### config.mk
export PLATFORM = ihp-sg13g2
export DESIGN_NAME = ahb_sram_if_p
export DESIGN_NICKNAME = d
export VERILOG_FILES = /design/src/rtl/ahb_sram_pkg.sv /design/src/rtl/ahb_lane_decode.sv /design/src/rtl/ahb_sram_if_p.sv
export SDC_FILE = /design/constraint.sdc
export NUM_CORES = 1
export LEC_CHECK = 0
export ABC_AREA = 1
export BUFFER_PORTS_ARGS = -buffer_cell sg13g2_buf_4
export CAP_MARGIN = 20
export CORE_AREA = 18 18 151 154
export CTS_CLUSTER_DIAMETER = 200
export DETAILED_ROUTE_END_ITERATION = 10
export DIE_AREA = 0 0 169 172
export PLACE_DENSITY = 0.74
export SETUP_SLACK_MARGIN = 0.2
export SLEW_MARGIN = 0
export SYNTH_ARGS = -nofsm -noshare
export SYNTH_HDL_FRONTEND = slang
export SYNTH_HIERARCHICAL = 1
export SYNTH_SLANG_ARGS = --single-unit
### constraint.sdc
create_clock -name hclk -period 1.2 [get_ports hclk]
set_input_delay 0.06 -clock hclk [delete_from_list [all_inputs] [get_ports hclk]]
set_output_delay 0.06 -clock hclk [all_outputs]
set_load 0.05 [all_outputs]
### src/rtl/ahb_sram_pkg.sv
// Shared AHB encodings and controller state for the AHB-to-SRAM bridge.
package ahb_sram_pkg;

  localparam logic [1:0] HTRANS_IDLE   = 2'b00;
  localparam logic [1:0] HTRANS_BUSY   = 2'b01;
  localparam logic [1:0] HTRANS_NONSEQ = 2'b10;
  localparam logic [1:0] HTRANS_SEQ    = 2'b11;

  localparam logic [2:0] HSIZE_BYTE  = 3'd0;
  localparam logic [2:0] HSIZE_HALF  = 3'd1;
  localparam logic [2:0] HSIZE_WORD  = 3'd2;
  localparam logic [2:0] HSIZE_DWORD = 3'd3;

  localparam logic HRESP_OKAY  = 1'b0;
  localparam logic HRESP_ERROR = 1'b1;

  typedef enum logic [2:0] {IDLE, WR, RDW, RD, ERR1, ERR2} state_t;

endpackage

### src/rtl/ahb_lane_decode.sv
// Byte-lane mask and size/alignment error for one AHB address phase.
module ahb_lane_decode #(
  parameter  int DATA_W = 32,
  localparam int BYTES  = DATA_W / 8,
  localparam int OFS    = $clog2(BYTES)
) (
  input  logic [2:0]       hsize,
  input  logic [OFS-1:0]   addr_lo,
  output logic [BYTES-1:0] lanes,
  output logic             err
);

  int nbytes;
  int lo;

  always_comb begin
    nbytes = 1 << hsize;
    lo     = int'(addr_lo);
    err    = (int'(hsize) > OFS) || ((lo & (nbytes - 1)) != 0);
    lanes  = '0;
    for (int i = 0; i < BYTES; i++) begin
      lanes[i] = !err && (i >= lo) && (i < lo + nbytes);
    end
  end

endmodule

### src/rtl/ahb_sram_if_p.sv
// AHB-Lite slave in front of a single-port synchronous SRAM, with a
// priority loader port that can steal the SRAM for whole cycles.
module ahb_sram_if_p
  import ahb_sram_pkg::*;
#(
  parameter int ADDR_W  = 16,
  parameter int DATA_W  = 32,
  parameter int RD_WAIT = 0
) (
  input  logic                  hclk,
  input  logic                  hreset,
  input  logic                  hsel,
  input  logic                  hreadyin,
  input  logic [1:0]            htrans,
  input  logic                  hwrite,
  input  logic [2:0]            hsize,
  input  logic [31:0]           haddr,
  input  logic [DATA_W-1:0]     hwdata,
  output logic [DATA_W-1:0]     hrdata,
  output logic                  hreadyout,
  output logic                  hresp,
  input  logic                  ld_en,
  input  logic [ADDR_W-1:0]     ld_addr,
  input  logic [DATA_W-1:0]     ld_data,
  output logic [DATA_W/8-1:0]   mem_wen,
  output logic                  mem_ren,
  output logic [ADDR_W-1:0]     mem_addr,
  output logic [DATA_W-1:0]     mem_wdata,
  input  logic [DATA_W-1:0]     mem_rdata
);

  localparam int BYTES = DATA_W / 8;
  localparam int OFS   = $clog2(BYTES);
  localparam logic [3:0] CNT_RD  = 4'(RD_WAIT);
  localparam logic [3:0] CNT_COL = 4'(RD_WAIT + 1);

  state_t              state;
  logic [3:0]          cnt;
  logic [ADDR_W-1:0]   addr_p1;
  logic [BYTES-1:0]    lanes_p1;
  logic [DATA_W-1:0]   rd_buf;
  logic                rd_buf_vld;

  logic [ADDR_W-1:0]   haddr_word;
  logic [BYTES-1:0]    dec_lanes;
  logic                dec_err;
  logic                ld_act;
  logic                acc;
  logic                unused_bits;

  assign haddr_word  = haddr[ADDR_W+OFS-1:OFS];
  assign unused_bits = ^{haddr[31:ADDR_W+OFS], htrans[0]};

  ahb_lane_decode #(.DATA_W(DATA_W)) u_lane_decode (
    .hsize   (hsize),
    .addr_lo (haddr[OFS-1:0]),
    .lanes   (dec_lanes),
    .err     (dec_err)
  );

  // Loader strobes are masked by reset so the SRAM sees nothing while hreset is high.
  assign ld_act = ld_en & ~hreset;

  always_comb begin
    case (state)
      IDLE, WR, RD, ERR2: hreadyout = ~ld_act;
      default:            hreadyout = 1'b0;
    endcase
  end

  assign acc   = hsel & hreadyin & htrans[1] & hreadyout & ~hreset;
  assign hresp = (state == ERR1 || state == ERR2) ? HRESP_ERROR : HRESP_OKAY;

  always_comb begin
    hrdata = '0;
    if (state == RD && !ld_act) hrdata = rd_buf_vld ? rd_buf : mem_rdata;
  end

  // Read strobe goes out one cycle before the data phase completes; a read
  // arriving while WR owns the port is pushed into RDW instead.
  always_comb begin
    mem_ren = 1'b0;
    if (state == RDW && cnt == 4'd1 && !ld_act) mem_ren = 1'b1;
    else if (acc && !hwrite && !dec_err && RD_WAIT == 0 && state != WR) mem_ren = 1'b1;
  end

  always_comb begin
    mem_wen   = '0;
    mem_addr  = haddr_word;
    mem_wdata = hwdata;
    if (ld_act) begin
      mem_wen   = '1;
      mem_addr  = ld_addr;
      mem_wdata = ld_data;
    end else if (state == WR) begin
      mem_wen  = lanes_p1;
      mem_addr = addr_p1;
    end else if (state == RDW) begin
      mem_addr = addr_p1;
    end
  end

  // Address phase -> data phase
  always_ff @(posedge hclk or posedge hreset) begin
    if (hreset) begin
      state      <= IDLE;
      cnt        <= '0;
      addr_p1    <= '0;
      lanes_p1   <= '0;
      rd_buf_vld <= 1'b0;
    end else if (ld_en) begin
      if (state == RD) rd_buf_vld <= 1'b1;
    end else begin
      rd_buf_vld <= 1'b0;
      if (acc) begin
        addr_p1  <= haddr_word;
        lanes_p1 <= dec_lanes;
        if (dec_err) begin
          state <= ERR1;
        end else if (hwrite) begin
          state <= WR;
        end else if (state == WR) begin
          cnt   <= CNT_COL;
          state <= RDW;
        end else if (RD_WAIT == 0) begin
          state <= RD;
        end else begin
          cnt   <= CNT_RD;
          state <= RDW;
        end
      end else begin
        case (state)
          RDW: begin
            cnt <= cnt - 4'd1;
            if (cnt == 4'd1) state <= RD;
          end
          ERR1:    state <= ERR2;
          default: state <= IDLE;
        endcase
      end
    end
  end

  // Read data held across a loader stall of the RD cycle
  always_ff @(posedge hclk) begin
    if (ld_en && state == RD && !rd_buf_vld) rd_buf <= mem_rdata;
  end

endmodule

==> results of run 1 <==
## worst paths after layout
kind / from / slack, ps / cells past startpoint / to
worst min register to register: addr_p1[15] / 290 / 2 / addr_p1[15]
worst min-delay path: ld_en / 10 / 4 / cnt[1]
min in group asynchronous: hreset / 150 / 3 / addr_p1[3]
worst max-delay path: state[1] / -320 / 15 / addr_p1[1]
max in group asynchronous: hreset / 700 / 4 / rd_buf_vld
worst max register to register: state[1] / -320 / 15 / addr_p1[1]
## metal layers
layer / GRT usage (%) / share of wire, % / vias to the layer above
Metal5: 0 / 0.15 / -
Metal4: 0.803 / 4.1 / 5
Metal3: 15.1 / 41 / 133
Metal2: 28.3 / 55 / 2081
Metal1: - / - / 2356
## synthesized netlist by cell type, types with 3 or more instances
cell type,number,share of area (%)
nand2_2,6,0.94
nand3_1,7,0.91
nand2b_1,8,1.0
a22oi_1,3,0.47
buf_1,17,1.8
dfrbpq_1,60,42
inv_1,25,2.0
buf_2,10,1.3
a21oi_1,51,6.6
nand2_1,113,12
o21ai_1,38,4.9
mux2_1,71,18
nor2_1,28,2.9
nor2_2,8,1.3
## power groups by stage
stage               combinational (uW)  clock (uW)  sequential (uW)
floorplan                         2530           0             4250
global placement                  3590           0             4350
detailed placement                3670           0             4380
CTS                               4580        1770             4380
global route                      5250        1880             4470
finish                            4970        1740             4390
## per-stage QoR
step                      instances  area, um^2  worst slack, ps
final                           874       13700             -321
after global routing            874       13700             -411
after CTS                       855       13300             -191
after detailed placement        740       10800            -56.5
after global placement          739       10800             95.8
after floorplan                 494        7420             56.7
## critical path, cell delays in order, from the launching register on
cell and delay (ps):
dfrbpq_2 200, inv_4 40, nand2_2 80, nand2_2 50, nand3_1 140, buf_1 110, buf_1 70, buf_1 70
buf_1 70, buf_1 70, buf_1 80, buf_1 70, buf_2 70, buf_8 80, buf_2 90, o21ai_1 110
## registers in the layout, indices dropped and copies added, names as in the netlist
name        count
state           3
rd_buf         32
cnt             4
addr_p1        16
rd_buf_vld      1
lanes_p1        4
## final cells by class
cell class	count	share of cell area (%)
Clock inverter	4	0.159
Sequential cell	60	21.6
Timing Repair Buffer	379	43.4
Clock buffer	28	3.45
Inverter	29	1.53
Multi-Input combinational cell	342	28.2
Tie cell	32	1.70
## cell families after synthesis
logic type	after synthesis
multiplexers	71
XOR/XNOR	2
AO/OA/AOI/OAI	93
AND/OR/NAND/NOR	176
other	1
buffers and inverters	60
flip-flops	60
## timing repair
action / 4_1_cts / 5_1_grt
pin swaps: 22 / 23
hold buffers: 49 / 1
endpoints found under the hold margin: 49 / 1
gates resized for setup: 123 / 27
setup endpoints to repair: 114 / 143
setup buffers: 34 / 18
==> qor.txt, run 1 <==
Min cycle time layout: 1520 ps
Crit path max fanout: 5
TritonRoute pass-1 iters: 4
Post-synthesis simple-gate area fraction: 19.9%
Mux cell area share after synthesis: 18.5%
Metal3 WL post-DR: 9360 um
Gate power share: 44.8%
First DRT Iteration DRCs: 227
I/O Pins: 242
Post-synthesis cell type count: 26
Setup violators final: 106
Initial Util: 39.7%
Vias in the first global route: 4795
Cell Int Power: 7680 uW
Die Wd: 169 um
DR WL/cell: 26.3 um
Worst skew pair latency: 330 ps
Total CTS buffers: 17
Slew Limit Fails: 0
ANT nets after route: 0
Crit end category: flip-flop
Die Ht: 172 um
Max-fanout violation count: 1
DIE AREA: 29100 um^2
GRT overflow: 0
Clock share of power: 15.7%
Status: finished with violations
Max Clk Rate: 658 MHz
Tcrit/Tclk final: 127%
Core area: 17500 um^2
Rel. slew slack: 89.9%
Clk_skew: 6.09 ps
Total Wirelength: 23000 um
Startpoint Class: flip-flop
Synth Instances: 463
Seq/Total Area, Yosys: 42.2%
DP HPWL: 16400 um
First-pass GRT wire length: 34300 um
Slew of the pin with the lowest slew margin: 254 ps
Compound-Gate Fraction of Synth Area: 12.3%
Mean Syn Cell Area: 15.0 um^2
CTS root buffer: buf_4
Initial antenna violation count: 0
Commonest non-fill, non-tap cell in the layout: buf_4
Hold WS: 14.6 ps
Row cnt: 35
Setup TNS: -21950 ps
Routability cong.: 0.623
Final WS setup: -321 ps
Worst IR drop on VDD: 0.0271 V
Arrival @ worst endpoint: 1710 ps
Largest net degree at the start of global routing: 17
Nets: 1016
Via count: 4575
Sw Share: 30.8%
CTS tree: built
Port buffer count: 226
Synthesized flop and latch total: 60
Area Growth Syn to Fin: 96.2%
Failing checks: fanout limit, setup timing
Layout Utilization: 78.0%
# diodes: 0
Post-route DRC: 0
Most frequent cells in the layout: buf_4 (197), nand2_1 (106), mux2_1 (71), buf_8 (71), buf_1 (62)
Clk pin slew, worst setup/hold paths: 30 ps
Layout filler cell count: 639
XOR/XNOR Fraction of Synth Area: 0.417%
Clk sink count: 60
Multi-input logic area: 3850 um^2
Worst hold path type: in -> reg
Synth warn: 4
Setup Crit Path Kind: reg -> reg
Vias per cell: 5.23
Leakage: 0.421 uW
Main synth FF type: dfrbpq_1
NetSw: 3410 uW
Reg power frac: 39.6%
Tot GR Track Use: 10.6%
Clock Tree Buf Depth: 2
Reg area: 2940 um^2
N_taps: 0
DR WL Metal4: 955 um
Pwr/cell area: 812 nW/um^2
H-tree depth: 4
Fraction of layout cells with a size suffix above 1: 43.9%
WP data required: 1390 ps
RSZ-0062 raised after global routing: yes
Wl on Metal2: 12700 um
Synthesized area: 6970 um^2
Main combinational cell family by area after synthesis: simple AND/OR/NAND/NOR gates
Max-Cap Viols: 0
Hold Vio Cnt, Final: 0
Tot Pwr: 11100 uW
Note: power is estimated with default switching activity, not from simulation.
==> inputs of run 2 (changes only) <==
--- a/config.mk
+++ b/config.mk
@@ -12,7 +12,7 @@
 export CTS_CLUSTER_DIAMETER = 200
 export DETAILED_ROUTE_END_ITERATION = 10
 export DIE_AREA = 0 0 169 172
-export PLACE_DENSITY = 0.74
+export PLACE_DENSITY = 0.71
 export SETUP_SLACK_MARGIN = 0.2
 export SLEW_MARGIN = 0
 export SYNTH_ARGS = -nofsm -noshare
==> constraint.sdc (replaced) <==
create_clock -name hclk -period 1.7 [get_ports hclk]
set_input_delay 0.085 -clock hclk [delete_from_list [all_inputs] [get_ports hclk]]
set_output_delay 0.085 -clock hclk [all_outputs]
set_load 0.05 [all_outputs]
==> qor.txt, run 2 (synthesis results as in run 1) <==
Worst path depth: 10
DP Cell Count: 732
Worst reg-to-reg path cell count: 11
Max-Cap Viols: 0
R2r setup slk: 350 ps
Max FFs per register: 32
Setup violators final: 0
Total CTS buffers: 17
Worst IR drop on VDD: 0.0169 V
Status: finished with violations
Nets: 980
Most frequent cells in the layout: buf_4 (221), nand2_1 (112), mux2_1 (71), dfrbpq_1 (58), dlygate4sd3_1 (51)
Critical path destination: mem_addr[4]
Layout filler cell count: 815
Vias per cell: 5.22
Tot GR Track Use: 9.71%
Slew Limit Fails: 0
ANT nets after route: 0
Die Ht: 172 um
RSZ-0062 raised after global routing: yes
Crit. Startpoint: state[0]
Startpoint Class: flip-flop
Vias in the first global route: 4546
Crit-path slowest cell: dfrbpq_2
Leakage: 0.462 uW
Failing checks: fanout limit
Max-fanout violation count: 1
I/O Pins: 242
Worst skew pair latency: 320 ps
Min cycle time layout: 1520 ps
Initial Util: 39.7%
Final WS setup: 184 ps
Gate power share: 41.0%
Area Growth Syn to Fin: 74.9%
Clk sink count: 60
Clk_skew: 2.73 ps
NetSw: 2170 uW
Row cnt: 35
Port buffer count: 226
Largest register by flop count: rd_buf
CTS root buffer: buf_4
Top flop regs: rd_buf (32), addr_p1 (16)
Worst hold path type: in -> reg
TritonRoute pass-1 iters: 4
Hold WS: 36.0 ps
CP dominant cell by count: buf_2
Dpl ws: 417 ps
CP top delay family: buffers and inverters
Rel. slew slack: 89.7%
First DRT Iteration DRCs: 137
Slew of the pin with the lowest slew margin: 259 ps
Multi-input logic area: 3610 um^2
Clock share of power: 15.7%
H-tree depth: 4
Clock Tree Buf Depth: 2
Routability cong.: 0.605
Core area: 17500 um^2
Largest net degree at the start of global routing: 17
GRT overflow: 0
Cell Int Power: 4950 uW
Die Wd: 169 um
Reg power frac: 43.3%
DIE AREA: 29100 um^2
CP bufs+invs: 5
Fin cells: 827
Pwr/cell area: 584 nW/um^2
Arrival @ worst endpoint: 1430 ps
Initial antenna violation count: 0
Fraction of layout cells with a size suffix above 1: 35.9%
Crit path max fanout: 4
Post-route DRC: 0
Total Wirelength: 21100 um
Via count: 4319
CTS tree: built
RR Startpoint: state[1]
WP data required: 1620 ps
Cell Chain, Critical Path: inv_4 > nand2_2 > a21oi_2 > buf_2 > buf_1 > buf_2 > nor2_1 > a21oi_1 > o21ai_1 > buf_4
Setup Crit Path Kind: reg -> out
Hold Vio Cnt, Final: 0
Max Clk Rate: 660 MHz
First-pass GRT wire length: 31500 um
Commonest non-fill, non-tap cell in the layout: buf_4
# diodes: 0
N_taps: 0
Reg area: 2940 um^2
Clk pin slew, worst setup/hold paths: 30 ps
Tcrit/Tclk final: 89.2%
DR WL/cell: 25.5 um
Crit end category: output port
Setup TNS: 0 ps
DP HPWL: 16300 um
Max stage delay on crit path: 210 ps
Reg-to-Reg End: lanes_p1[3]
Sw Share: 30.5%
[run 2: cell types whose count changed in the layout (fill, tap and decap cells not counted), moves of 10 or more]
cell     change
buf_8       -43
nor2_1      +10
buf_1       -13
buf_4       +24
a21oi_2     -33
nor2_2      -10
a21oi_1     +33
[run 2: area by class of cell]
cell class / count / area share (%)
Timing Repair Buffer: 343 / 39.4
Clock inverter: 4 / 0.179
Tie cell: 32 / 1.91
Sequential cell: 60 / 24.2
Multi-Input combinational cell: 342 / 29.6
Inverter: 29 / 1.47
Clock buffer: 17 / 3.22
[run 2: per-layer routing]
layer,vias to the layer above,routed length [um],track usage [%]
Metal1,2277,-,-
Metal2,1952,12000,25.9
Metal3,90,8670,14.4
Metal4,0,465,0
Metal5,-,0,0
[run 2: how the worst min path moves through the flow]
stage | endpoint | from | slack [ps] | cells past startpoint
3_5_place_dp | rd_buf_vld | ld_en | 270 | 3
2_1_floorplan | addr_p1[6] | haddr[8] | 210 | 2
6_report | state[0] | ld_en | 40 | 3
5_1_grt | state[0] | ld_en | 20 | 3
3_3_place_gp | rd_buf_vld | ld_en | 270 | 3
4_1_cts | state[0] | ld_en | 30 | 3
[run 2: stage by stage]
stage / instance area (um^2) / utilization (%) / total power [uW]
floorplan: 7190 / - / 4670
global placement: 10500 / 59.9 / 5500
detailed placement: 10500 / 59.9 / 5570
CTS: 11800 / 67.4 / 6830
global route: 12200 / 69.5 / 7480
finish: 12200 / 69.5 / 7120
[run 2: power by group through the flow]
stage / registers [uW] / logic, uW / clock network (uW)
floorplan: 2990 / 1670 / 0
global placement: 3070 / 2440 / 0
detailed placement: 3080 / 2480 / 0
CTS: 3070 / 2610 / 1140
global route: 3140 / 3130 / 1210
finish: 3080 / 2920 / 1110
[run 2: worst register-to-register path: cells and delay by family (launching register included)]
family	cells	stage delay, ps
and+or+nand+nor	4	320
AOI/OAI and AO/OA	1	40
DFF	1	210
buffers and inverters	6	660
[run 2: repair_timing]
action	CTS	global route
hold buffers	51	0
gates cloned	0	0
setup endpoints to repair	38	38
pin swaps	2	13
setup buffers	5	18
gates resized for setup	5	38
hold endpoints to repair	51	0
==> inputs of run 3 (changes only) <==
--- a/config.mk
+++ b/config.mk
@@ -8,11 +8,11 @@
 export ABC_AREA = 1
 export BUFFER_PORTS_ARGS = -buffer_cell sg13g2_buf_4
 export CAP_MARGIN = 20
-export CORE_AREA = 18 18 151 154
+export CORE_AREA = 18 18 141 144
 export CTS_CLUSTER_DIAMETER = 200
 export DETAILED_ROUTE_END_ITERATION = 10
-export DIE_AREA = 0 0 169 172
-export PLACE_DENSITY = 0.71
+export DIE_AREA = 0 0 159 162
+export PLACE_DENSITY = 0.82
 export SETUP_SLACK_MARGIN = 0.2
 export SLEW_MARGIN = 0
 export SYNTH_ARGS = -nofsm -noshare
==> qor.txt, run 3 (synthesis results as in run 1) <==
Status: finished with violations
Failing checks: fanout limit
Fin cells: 819
Max Clk Rate: 678 MHz
DIE AREA: 25800 um^2
First DRT Iteration DRCs: 203
CP dominant cell by count: o21ai_1
Max FFs per register: 32
Worst IR drop on VDD: 0.0246 V
Area Growth Syn to Fin: 72.1%
Worst reg-to-reg path cell count: 9
Sw Share: 30.5%
Die Ht: 162 um
Hold-critical path depth: 3
Hold Vio Cnt, Final: 0
Min cycle time layout: 1470 ps
Placed inst area: 10500 um^2
Reg-to-Reg End: addr_p1[12]
ANT nets after route: 0
Fin area: 12000 um^2
Max-Cap Viols: 0
NetSw: 2140 uW
Tot GR Track Use: 10.7%
Arrival @ worst endpoint: 1390 ps
Crit end category: output port
Initial Util: 45.6%
DP HPWL: 16200 um
Nets: 972
RR Startpoint: state[1]
Cell Chain, Critical Path: inv_4 > nand2_2 > a21oi_2 > buf_2 > buf_1 > o21ai_1 > o21ai_1 > buf_4
Core area: 15300 um^2
Setup violators final: 0
Worst path depth: 8
GRT overflow: 0
Crit-path slowest cell: dfrbpq_2
Clock Tree Buf Depth: 2
H-tree depth: 4
Most frequent cells in the layout: buf_4 (227), nand2_1 (112), mux2_1 (71), dfrbpq_1 (58), a21oi_1 (51)
Cell Int Power: 4880 uW
CP top delay family: buffers and inverters
R2r setup slk: 360 ps
Port buffer count: 226
First-pass GRT wire length: 31100 um
Die Wd: 159 um
Via count: 4335
Clk pin slew, worst setup/hold paths: 30 ps
Pwr/cell area: 585 nW/um^2
Layout Utilization: 78.5%
Initial antenna violation count: 0
Fraction of layout cells with a size suffix above 1: 34.6%
Gate power share: 40.3%
Worst skew pair latency: 330 ps
Vias per cell: 5.29
Routability cong.: 0.608
Largest net degree at the start of global routing: 17
Commonest non-fill, non-tap cell in the layout: buf_4
Max-fanout violation count: 1
Total Wirelength: 20700 um
Leakage: 0.334 uW
Setup Crit Path Kind: reg -> out
Max stage delay on crit path: 200 ps
# diodes: 0
DP Cell Count: 733
Hold EP: state[0]
WP data required: 1620 ps
Total CTS buffers: 17
HP Start: ld_en
Worst hold path type: in -> reg
Slew of the pin with the lowest slew margin: 361 ps
Largest register by flop count: rd_buf
TritonRoute pass-1 iters: 4
Top flop regs: rd_buf (32), addr_p1 (16)
Layout filler cell count: 614
Slew Limit Fails: 0
Vias in the first global route: 4513
CTS tree: built
Clk sink count: 60
DR WL/cell: 25.3 um
Tcrit/Tclk final: 86.8%
Dpl ws: 414 ps
CTS root buffer: buf_4
RSZ-0062 raised after global routing: yes
Clock share of power: 15.8%
I/O Pins: 242
CP bufs+invs: 4
Reg power frac: 43.8%
Row cnt: 33
N_taps: 0
Rel. slew slack: 85.6%
Final WS setup: 225 ps
Post-route DRC: 0
Crit path max fanout: 5
Setup TNS: 0 ps
Startpoint Class: flip-flop
Clk_skew: 6.51 ps
-- run 3: stage by stage --
step	power (uW)	hold WS, ps
5_1_grt	7360	32.1
2_1_floorplan	4670	207
6_report	7020	35.4
3_5_place_dp	5570	271
3_3_place_gp	5490	272
4_1_cts	6840	16.0
-- run 3: worst reg2reg max path, stage by stage, from the launching register on --
cell      delay [ps]
dfrbpq_2         210
inv_4             40
nor2_1            80
nor2_1            50
nand3_1           60
buf_1             70
buf_1            110
buf_1            190
buf_1            200
mux2_1           200
-- run 3: final cells by class --
cell class / instances / area, um^2 / area share [%]
repair buffers: 335 / 4660 / 38.9
multi-input cells: 342 / 3560 / 29.7
flip-flops and latches: 60 / 2940 / 24.6
clock buffers: 17 / 392 / 3.27
tie cells: 32 / 232 / 1.94
inverters: 29 / 180 / 1.50
clock inverters: 4 / 21.8 / 0.182
-- run 3: what timing repair did --
item	4_1_cts	5_1_grt
pin swaps	2	8
hold buffers	50	0
hold endpoints to repair	50	0
setup buffers	6	9
gates resized for setup	4	16
setup endpoints to repair	41	42
-- run 3: worst max-delay path by stage --
stage / startpoint / to / slack [ps]
global placement: state[0] / rd_buf[16] / 460
floorplan: hreset / mem_ren / 340
CTS: state[0] / mem_addr[13] / 180
finish: state[1] / mem_addr[13] / 230
detailed placement: state[0] / rd_buf[17] / 410
global route: state[0] / mem_addr[13] / 140
-- run 3: power by group through the flow --
| stage | sequential (uW) | clock (uW) | combinational (uW) |
|---|---|---|---|
| floorplan | 2990 | 0 | 1670 |
| global placement | 3060 | 0 | 2420 |
| detailed placement | 3080 | 0 | 2490 |
| CTS | 3070 | 1140 | 2630 |
| global route | 3130 | 1200 | 3030 |
| finish | 3080 | 1110 | 2830 |
-- run 3: per-layer routing --
metal	vias up	track usage, %	wire length [um]
Metal4	6	0	512
Metal1	2269	-	-
Metal5	-	0	30
Metal2	1944	29.0	11800
Metal3	116	15.5	8310
